===== config.mk =====
export PLATFORM = asap7
export DESIGN_NAME = fp_packer
export DESIGN_NICKNAME = d
export VERILOG_FILES = /design/src/rtl/fp_packer.sv
export SDC_FILE = /design/constraint.sdc
export NUM_CORES = 1
export LEC_CHECK = 0
export CORE_MARGIN = 1
export CORE_UTILIZATION = 54
export CORNER = WC
export CTS_CLUSTER_DIAMETER = 20
export DETAILED_ROUTE_END_ITERATION = 6
export DONT_BUFFER_PORTS = 1
export GPL_TIMING_DRIVEN = 0
export PLACE_DENSITY_LB_ADDON = 0.12
export SKIP_LAST_GASP = 1
export SLEW_MARGIN = 30
export SYNTH_ARGS = -nofsm -noshare
export SYNTH_HDL_FRONTEND = slang
export SYNTH_SLANG_ARGS = --single-unit

===== constraint.sdc =====
# times in ps, capacitances in fF
create_clock -name clk -period 861 [get_ports clk]
set_clock_uncertainty 5 [all_clocks]
set_input_delay 172.2 -clock clk [delete_from_list [all_inputs] [get_ports clk]]
set_output_delay 172.2 -clock clk [all_outputs]
set_load 0.5 [all_outputs]

===== src/rtl/fp_packer.sv =====
// Packs a normalized-or-not significand product into an IEEE-754 word:
// multi-cycle normalization, round-to-nearest-even, range clamping and special values.
`timescale 1ns/1ps
module fp_packer #(
    parameter int IS_DOUBLE  = 0,
    parameter int WIDTH      = IS_DOUBLE ? 64 : 32,
    parameter int EXPONENT_W = IS_DOUBLE ? 11 : 8,
    parameter int MANTISSA_W = IS_DOUBLE ? 52 : 23
) (
    input  logic                           clk,
    input  logic                           rst,
    input  logic                           in_valid,
    output logic                           in_ready,
    input  logic                           in_sign,
    input  logic signed [EXPONENT_W+1:0]   in_exp,
    input  logic        [2*MANTISSA_W+1:0] in_mant,
    input  logic                           in_nan,
    input  logic                           in_inf,
    input  logic                           in_zero,
    output logic                           out_valid,
    input  logic                           out_ready,
    output logic        [WIDTH-1:0]        out_res,
    output logic        [1:0]              fsm_state
);
    localparam int P = 2*MANTISSA_W+2;
    localparam int E = EXPONENT_W+2;

    localparam logic signed [E-1:0] EXP_ONE = {{(E-1){1'b0}}, 1'b1};
    localparam logic signed [E-1:0] EXP_MAX = {1'b0, {(E-1){1'b1}}};
    localparam logic signed [E-1:0] EXP_MIN = {1'b1, {(E-1){1'b0}}};
    localparam logic signed [E-1:0] EXP_INF = {2'b00, {EXPONENT_W{1'b1}}};

    // Handshake: a transfer happens on a rising edge where valid and ready are both high;
    // valid never depends on ready, and the payload is held stable while valid waits.
    typedef enum logic [1:0] {IDLE = 2'd0, NORM = 2'd1, ROUND = 2'd2, OUT = 2'd3} state_t;

    state_t                 state, state_next;
    logic                   sign_r, sign_next;
    logic signed [E-1:0]    exp_r, exp_next;
    logic        [P-1:0]    mant_r, mant_next;
    logic                   sticky_r, sticky_next;
    logic        [WIDTH-1:0] res_r, res_next;

    logic                   special;
    logic [MANTISSA_W-1:0]  frac;
    logic                   guard;
    logic                   low_sticky;
    logic                   round_up;
    logic [MANTISSA_W:0]    frac_sum;
    logic signed [E-1:0]    exp_rnd;
    logic [WIDTH-1:0]       round_res;
    logic [WIDTH-1:0]       special_res;

    // Exponent moves saturate so extreme inputs clamp instead of wrapping sign.
    function automatic logic signed [E-1:0] exp_inc(input logic signed [E-1:0] x);
        return (x == EXP_MAX) ? x : x + EXP_ONE;
    endfunction

    function automatic logic signed [E-1:0] exp_dec(input logic signed [E-1:0] x);
        return (x == EXP_MIN) ? x : x - EXP_ONE;
    endfunction

    assign special = in_nan | in_inf | in_zero;

    always_comb begin
        if (in_nan)
            special_res = {1'b0, {EXPONENT_W{1'b1}}, 1'b1, {(MANTISSA_W-1){1'b0}}};
        else if (in_inf)
            special_res = {in_sign, {EXPONENT_W{1'b1}}, {MANTISSA_W{1'b0}}};
        else
            special_res = {in_sign, {(WIDTH-1){1'b0}}};
    end

    always_comb begin
        frac       = mant_r[P-3 -: MANTISSA_W];
        guard      = mant_r[P-3-MANTISSA_W];
        low_sticky = (|mant_r[P-4-MANTISSA_W:0]) | sticky_r;
        round_up   = guard & (low_sticky | frac[0]);
        frac_sum   = {1'b0, frac} + {{MANTISSA_W{1'b0}}, round_up};
        exp_rnd    = frac_sum[MANTISSA_W] ? exp_inc(exp_r) : exp_r;
        if (exp_rnd >= EXP_INF)
            round_res = {sign_r, {EXPONENT_W{1'b1}}, {MANTISSA_W{1'b0}}};
        else if (exp_rnd[E-1] || exp_rnd == '0)
            round_res = {sign_r, {(WIDTH-1){1'b0}}};
        else
            round_res = {sign_r, exp_rnd[EXPONENT_W-1:0], frac_sum[MANTISSA_W-1:0]};
    end

    always_ff @(posedge clk or posedge rst) begin
        if (rst) state <= IDLE;
        else     state <= state_next;
    end

    always_comb begin
        state_next = state;
        unique case (state)
            IDLE:  if (in_valid) state_next = special ? OUT : NORM;
            NORM: begin
                if (mant_r[P-1] || mant_r[P-2]) state_next = ROUND;
                else if (mant_r == '0)          state_next = OUT;
                else                            state_next = NORM;
            end
            ROUND: state_next = OUT;
            OUT:   if (out_ready) state_next = IDLE;
        endcase
    end

    always_comb begin
        in_ready  = (state == IDLE) & ~rst;
        out_valid = (state == OUT);
        out_res   = res_r;
        fsm_state = state;
    end

    always_comb begin
        sign_next   = sign_r;
        exp_next    = exp_r;
        mant_next   = mant_r;
        sticky_next = sticky_r;
        res_next    = res_r;
        unique case (state)
            IDLE: begin
                if (in_valid) begin
                    sign_next   = in_sign;
                    exp_next    = in_exp;
                    mant_next   = in_mant;
                    sticky_next = 1'b0;
                    res_next    = special ? special_res : '0;
                end
            end
            NORM: begin
                if (mant_r[P-1]) begin
                    mant_next   = mant_r >> 1;
                    sticky_next = sticky_r | mant_r[0];
                    exp_next    = exp_inc(exp_r);
                end else if (mant_r[P-2]) begin
                    mant_next = mant_r;
                end else if (mant_r == '0) begin
                    res_next = {sign_r, {(WIDTH-1){1'b0}}};
                end else begin
                    mant_next = mant_r << 1;
                    exp_next  = exp_dec(exp_r);
                end
            end
            ROUND: res_next = round_res;
            OUT:   res_next = res_r;
        endcase
    end

    always_ff @(posedge clk or posedge rst) begin
        if (rst) begin
            sign_r   <= 1'b0;
            exp_r    <= '0;
            mant_r   <= '0;
            sticky_r <= 1'b0;
            res_r    <= '0;
        end else begin
            sign_r   <= sign_next;
            exp_r    <= exp_next;
            mant_r   <= mant_next;
            sticky_r <= sticky_next;
            res_r    <= res_next;
        end
    end

endmodule


==> flow_summary_export.csv, run 1 <==
group,metric,value,unit
status,run_status,"finished clean",
worst_setup_path,r2r_end,"out_res[11]$_DFFE_PP0P_",
worst_setup_path,critical_path_peak_fanout,10,
synth,synth_top_cells_by_area,"DFFASRHQNx1 35%, AO21x1 6.9%, OA21x2 6.5%",
clocking,cts-buffers-inserted,9,
clocking,clockBufferDepth,2,
worst_setup_path,timing.critical_path.slowest_cell_delay,93,ps
worst_setup_path,cp.buffers_inverters,7,
clocking,cts-htree-levels,3,
floorplanning,dieWidth,15.7,um
place,placed_cells_incl_taps,974,
synth,yosys-top-cells-count,"94 x DFFASRHQNx1, 80 x AO21x1, 75 x BUFx2",
cells_and_area,finalCoreUtilization,60.6,%
route,route.vias.total,7601,
hold_path,worst_hold_path_type,"input pin to async pin",
worst_setup_path,cp-startpoint,"mant_r[23]$_DFFE_PP0P_",
run,timing.max_cap.violations,0,
floorplanning,floorplan.rows,50,
cells_and_area,design.final.nets,951,
worst_setup_path,cell_seen_most_often_among_critical_path_stages,"BUFx3",
route,wl,2270,um
timing,timing.hold.ws,41.4,ps
cells_and_area,finalInstanceArea,112,sq um
synth,yosysMostFrequentCell,"DFFASRHQNx1",
worst_setup_path,worstPathArrival,854,ps
worst_setup_path,r2r_setup_slack,70,ps
synth,synth-seq-cells,94,
worst_setup_path,criticalPathCategory,"flip-flop to flip-flop",
worst_setup_path,crit_chain,"BUFx2 > OR4x1 > OR5x1 > BUFx3 > OR3x1 > BUFx6f > OA31x2 > OR3x1 > BUFx3 > INVx1 > OA21x2 > BUFx3 > AO32x1 > BUFx3",
route,detail_route.first_pass.iterations,4,
route,route.detailed.vias_per_inst,7.68,
clocking,clock_sink_count,94,
synth,seq_area_frac_synth,35.0,%
timing,worstMarginPinSlew,136,ps
cells_and_area,final_cell_count_no_fill,990,
floorplanning,initial_core_util,55.2,%
cells_and_area,fillCellCount,1078,
clocking,ctsResizeCount,0,
global_routing,global_route_wire_length_before_repair,3530,um
floorplanning,die_height,15.7,um
synth,synthesis.instances,779,
worst_setup_path,crit_path_start_kind,"flip-flop",
worst_setup_path,setup.worst_path.end_class,"flip-flop",
timing,timing.fmax,1260,MHz
timing,drv_slew,0,
worst_setup_path,worst_path_dominant_cell_family,"buffers and inverters",
worst_setup_path,r2r_start,"mant_r[23]$_DFFE_PP0P_",
worst_setup_path,critical_path.slowest_cell,"DFFASRHQNx1",
timing,period_minus_slack,791,ps
synth,synth.largest_area_cell,"DFFASRHQNx1",
place,cell_area_reported_after_detailed_placement,109,sq um
place,detailedPlace.worstSlack,80.7,ps
route,m4_length,264,um
global_routing,grt_max_degree,45,
route,drt_drc_violations_left,0,
floorplanning,boundaryPins,102,
synth,synthArstFlopShare,100,%
clocking,worst_setup_hold_path_clk_slew,45,ps
synth,number_of_warnings_reported_in_the_yosys_synthesis_log,1,
clocking,tritoncts,"done",
place,numPortBuffers,0,
pwr,powerDensity,6630,mW/mm^2
timing,setup_total_neg_slack,0,ps
route,dr_wl_m3,1100,um
timing,timing.final.setup_violations,0,
synth,synth_area_per_cell,0.131,sq um
route,drt_iter0_drc,159,
clocking,cts_hold_buffers,0,
floorplanning,floorplan.core_area,184,sq um
global_routing,number_of_global_route_vias_before_repair,6924,
global_routing,global_route.usage.total,11.2,%
timing,final.setup.worst_slack,70.4,ps
cells_and_area,n_antenna_cell,0,
route,ant_nets,0,
place,dp.final_hpwl,1770,um
synth,synth.top_cell.area_share,35.0,%
clocking,postCtsSetupRepairBufs,0,
cells_and_area,area_delta_synth_final,9.71,%
route,wirelength_m2,803,um
synth,synth_flop_cell,"DFFASRHQNx1",
place,gp_congestion,0.620,
synth,synthDistinctLibCells,35,
pwr,power.leakage,1140,nW
global_routing,gr-total-overflow,0,
clocking,clock_tree_root,"BUFx4",
clocking,worstSkewPairLatency,100,ps
worst_setup_path,r2r_cells,14,
route,routedWlPerCell,2.29,um
timing,hold_viol,0,
timing,timing.max_slew.rel_slack,57.6,%
timing,rsz0062_at_grt,"false",
synth,syn_area,102,sq um
worst_setup_path,cp_data_required_time,925,ps
timing,layout_worst_path_cycle_share,91.8,%
pwr,vdd_ir_drop_max,1.71,mV
pwr,power.total,0.741,mW
cells_and_area,post_route_cells_drive_above_1_share,34.2,%
floorplanning,die-area,247,sq um
==> placed cells by master, fill, tap and decap left out, types with 2 or more instances in the layout <==
| master | instances |
|---|---|
| INVx5 | 2 |
| NOR2x1 | 14 |
| AND5x1 | 5 |
| OA21x2 | 65 |
| AOI211x1 | 4 |
| OAI21x1 | 16 |
| AND4x1 | 12 |
| OA211x2 | 11 |
| OR5x1 | 5 |
| OR2x2 | 11 |
| AOI22x1 | 6 |
| INVx1 | 59 |
| AO221x1 | 2 |
| TIEHIx1 | 94 |
| NAND2x1 | 61 |
| XOR2x2 | 16 |
| CKINVDCx6p67 | 2 |
| OR3x1 | 22 |
| XNOR2x2 | 4 |
| OA31x2 | 6 |
| NAND3x1 | 3 |
| BUFx16f | 2 |
| OR4x1 | 7 |
| OAI22x1 | 42 |
| BUFx2 | 75 |
| NOR3x1 | 3 |
| AND2x2 | 62 |
| AO21x1 | 80 |
| BUFx3 | 26 |
| AND3x1 | 19 |
| AOI21x1 | 6 |
| DFFASRHQNx1 | 94 |
| OA22x2 | 4 |
| BUFx4 | 9 |
| AO22x1 | 2 |
| AO32x1 | 30 |
| BUFx6f | 3 |
==> logic make-up after synthesis <==
family                 share of synthesized area [%]
AO/OA/AOI/OAI                                   30.8
XOR/XNOR                                        3.15
buffers and inverters                           10.6
flip-flops                                      35.0
other                                         0.0430
AND/OR/NAND/NOR                                 20.4
==> power breakdown <==
group / internal (mW) / total [mW] / switching [mW]
clock: 0.0226 / 0.0607 / 0.0381
sequential: 0.172 / 0.209 / 0.0368
combinational: 0.229 / 0.471 / 0.241
==> per-layer routing <==
metal	track usage, %	vias to the layer above
M7	0	-
M6	0	0
M5	3.92	2
M4	3.42	76
M3	22.0	497
M2	25.4	4203
M1	-	2823
==> how the worst max path moves through the flow <==
| stage | end | cells after the start |
|---|---|---|
| finish | out_res[11]$_DFFE_PP0P_ | 14 |
| global route | out_res[18]$_DFFE_PP0P_ | 14 |
| CTS | out_res[11]$_DFFE_PP0P_ | 14 |
| detailed placement | out_res[3]$_DFFE_PP0P_ | 14 |
| global placement | out_res[3]$_DFFE_PP0P_ | 14 |
| floorplan | out_res[5]$_DFFE_PP0P_ | 14 |
==> flip-flops by register name, indices dropped and copies added (netlist names) <==
register   cells
exp_r         10
fsm_state      2
mant_r        48
out_res       32
sign_r         1
sticky_r       1
==> final cells by class <==
class                      instances  area [sq um]  share of cell area [%]
clock buffer                      10          1.12                    1.01
tie                               94          4.11                    3.68
inverter                          60          2.70                    2.42
sequential                        94          35.6                    31.9
timing repair buffer               2         0.642                   0.574
clock inverter                     6          1.06                   0.953
tap                              100          2.92                    2.61
multi-input combinational        520          55.3                    49.5
buffer                           104          8.18                    7.32
Note: power is estimated with default switching activity, not from simulation.
==> run 2: changes to the inputs <==
--- a/config.mk
+++ b/config.mk
@@ -13,6 +13,7 @@
 export DONT_BUFFER_PORTS = 1
 export GPL_TIMING_DRIVEN = 0
 export PLACE_DENSITY_LB_ADDON = 0.12
+export RECOVER_POWER = 25
 export SKIP_LAST_GASP = 1
 export SLEW_MARGIN = 30
 export SYNTH_ARGS = -nofsm -noshare
==> run 2 against run 1 <==
Register-to-register slack about the same. Global-route usage stayed put. Critical path depth unchanged. Die area is the same. Clock power barely moved. Flip-flop and latch count did not move. Critical endpoint is now out_res[15]$_DFFE_PP0P_. Largest cell class unchanged.
==> flow_summary_export.csv, run 2 (same netlist as run 1, synthesis figures left out) <==
group,metric,value,unit
route,route.detailed.vias_per_inst,7.71,
floorplanning,initial_core_util,55.2,%
timing,drv_slew,0,
global_routing,number_of_global_route_vias_before_repair,6924,
pwr,p_int,0.424,mW
worst_setup_path,setup.worst_path.end_class,"flip-flop",
pwr,power.total,0.740,mW
place,dp.final_hpwl,1770,um
worst_setup_path,critical_path.slowest_cell,"DFFASRHQNx1",
route,ant_nets,0,
worst_setup_path,timing.critical_path.slowest_cell_delay,93,ps
clocking,cts-buffers-inserted,9,
timing,rsz0062_at_grt,"false",
worst_setup_path,cp-startpoint,"mant_r[23]$_DFFE_PP0P_",
cells_and_area,largest_register_ffs,48,
pwr,netSwitchingPower,0.315,mW
timing,hold_viol,0,
cells_and_area,multi_input_comb_area,55.3,sq um
global_routing,global_route.usage.total,11.2,%
clocking,clock_sink_count,94,
floorplanning,boundaryPins,102,
worst_setup_path,crit_chain,"BUFx2 > OR4x1 > OR5x1 > BUFx3 > OR3x1 > BUFx6f > OA31x2 > OR3x1 > BUFx3 > INVx1 > OA21x2 > BUFx3 > AO32x1 > BUFx3",
clocking,tritoncts,"done",
cells_and_area,sequential_cell_area,35.6,sq um
worst_setup_path,r2r_setup_slack,71,ps
cells_and_area,area_delta_synth_final,9.15,%
cells_and_area,finalInstanceArea,111,sq um
floorplanning,die-area,247,sq um
clocking,cts_hold_buffers,0,
worst_setup_path,r2r_start,"mant_r[23]$_DFFE_PP0P_",
cells_and_area,highest_count_cells_in_the_layout_ignoring_fill_and_taps,"94 x DFFASRHQNx1, 94 x TIEHIx1, 80 x AO21x1, 77 x BUFx2, 65 x OA21x2",
worst_setup_path,criticalPathCategory,"flip-flop to flip-flop",
pwr,clockPowerShare,8.2,%
route,detail_route.first_pass.iterations,4,
global_routing,gr-total-overflow,0,
clocking,clockBufferDepth,2,
worst_setup_path,cell_seen_most_often_among_critical_path_stages,"BUFx3",
cells_and_area,top_register,"mant_r",
route,wl,2270,um
pwr,powerDensity,6660,mW/mm^2
run,timing.max_cap.violations,0,
worst_setup_path,timing.critical_path.to,"out_res[15]$_DFFE_PP0P_",
cells_and_area,fillCellCount,1081,
place,gp_congestion,0.620,
global_routing,grt_max_degree,45,
clocking,clock_tree_root,"BUFx4",
worst_setup_path,worstPathArrival,854,ps
clocking,worst_setup_hold_path_clk_slew,45,ps
worst_setup_path,critical_path_peak_fanout,10,
timing,setup_total_neg_slack,0,ps
route,route.vias.total,7630,
pwr,power.leakage,1130,nW
timing,timing.fmax,1270,MHz
pwr,p_comb_share,63.5,%
global_routing,global_route_wire_length_before_repair,3530,um
timing,worstMarginPinSlew,288,ps
floorplanning,floorplan.rows,50,
worst_setup_path,cp_data_required_time,925,ps
clocking,ctsResizeCount,0,
timing,layout_worst_path_cycle_share,91.7,%
route,routedWlPerCell,2.29,um
timing,timing.final.setup_violations,0,
cells_and_area,n_antenna_cell,0,
floorplanning,floorplan.core_area,184,sq um
place,numPortBuffers,0,
pwr,vdd_ir_drop_max,1.70,mV
route,drt_iter0_drc,157,
route,drt_drc_violations_left,0,
floorplanning,dieWidth,15.7,um
worst_setup_path,crit_path_start_kind,"flip-flop",
floorplanning,die_height,15.7,um
pwr,swShare,42.6,%
status,run_status,"finished clean",
clocking,cts-htree-levels,3,
worst_setup_path,r2r_cells,14,
clocking,worstSkewPairLatency,99,ps
cells_and_area,post_route_cells_drive_above_1_share,34.0,%
hold_path,worst_hold_path_type,"input pin to flip-flop",
place,cell_area_reported_after_detailed_placement,109,sq um
timing,timing.max_slew.rel_slack,9.99,%
clocking,postCtsSetupRepairBufs,0,
cells_and_area,design.final.nets,951,
timing,period_minus_slack,790,ps
pwr,part_of_the_total_power_dissipated_in_sequential_elements,28.3,%
worst_setup_path,r2r_end,"out_res[15]$_DFFE_PP0P_",
-- run 2: layout make-up --
cell class / count / share of cell area, %
tap: 100 / 2.62
sequential: 94 / 32.1
buffer: 104 / 7.36
multi-input combinational: 520 / 49.8
timing repair buffer: 2 / 0.131
clock buffer: 10 / 1.01
inverter: 60 / 2.36
clock inverter: 6 / 0.958
tie: 94 / 3.70
-- run 2: worst max-delay path: cells and delay by family (launching register included) --
kind,cells,cell delay [ps]
AND/OR/NAND/NOR,4,261
buffers and inverters,7,268
flip-flops,1,93
AO/OA/AOI/OAI,3,129
-- run 2: how the worst min path moves through the flow --
stage / startpoint / endpoint / slack, ps / cells past startpoint
2_1_floorplan: out_res[27]$_DFFE_PP0P_ / out_res[27]$_DFFE_PP0P_ / 75 / 1
3_3_place_gp: out_res[27]$_DFFE_PP0P_ / out_res[27]$_DFFE_PP0P_ / 79 / 1
3_5_place_dp: out_res[24]$_DFFE_PP0P_ / out_res[24]$_DFFE_PP0P_ / 81 / 1
4_1_cts: rst / mant_r[16]$_DFFE_PP0P_ / 40 / 1
5_1_grt: out_ready / fsm_state[0]$_DFFE_PP0P_ / 43 / 1
6_report: out_ready / fsm_state[0]$_DFFE_PP0P_ / 50 / 1
-- run 2: power groups by stage --
| stage | registers [mW] | logic, mW | clock network (mW) |
|---|---|---|---|
| 2_1_floorplan | 0.207 | 0.417 | 0 |
| 3_3_place_gp | 0.212 | 0.462 | 0 |
| 3_5_place_dp | 0.213 | 0.468 | 0 |
| 4_1_cts | 0.209 | 0.470 | 0.0616 |
| 5_1_grt | 0.212 | 0.493 | 0.0650 |
| 6_report | 0.209 | 0.470 | 0.0606 |
-- run 2: metal layers --
metal	wire, um	global-route usage, %	up-vias	share of wire [%]
M5	104	3.92	0	4.6
M1	-	-	2823	-
M2	790	25.4	4202	35
M4	277	3.42	80	12
M3	1090	22.0	525	48
M6	0	0	0	0
M7	0	0	-	0
-- run 2: per-stage QoR --
| step | cells | hold slack (ps) | worst slack (ps) | util [%] |
|---|---|---|---|---|
| global placement | 972 | 78.7 | 89.1 | 59.0 |
| finish | 990 | 49.6 | 71.2 | 60.2 |
| CTS | 990 | 39.7 | 69.3 | 60.6 |
| global route | 990 | 42.8 | 47.2 | 60.2 |
| floorplan | 872 | 75.4 | 136 | - |
| detailed placement | 974 | 80.5 | 80.7 | 59.4 |
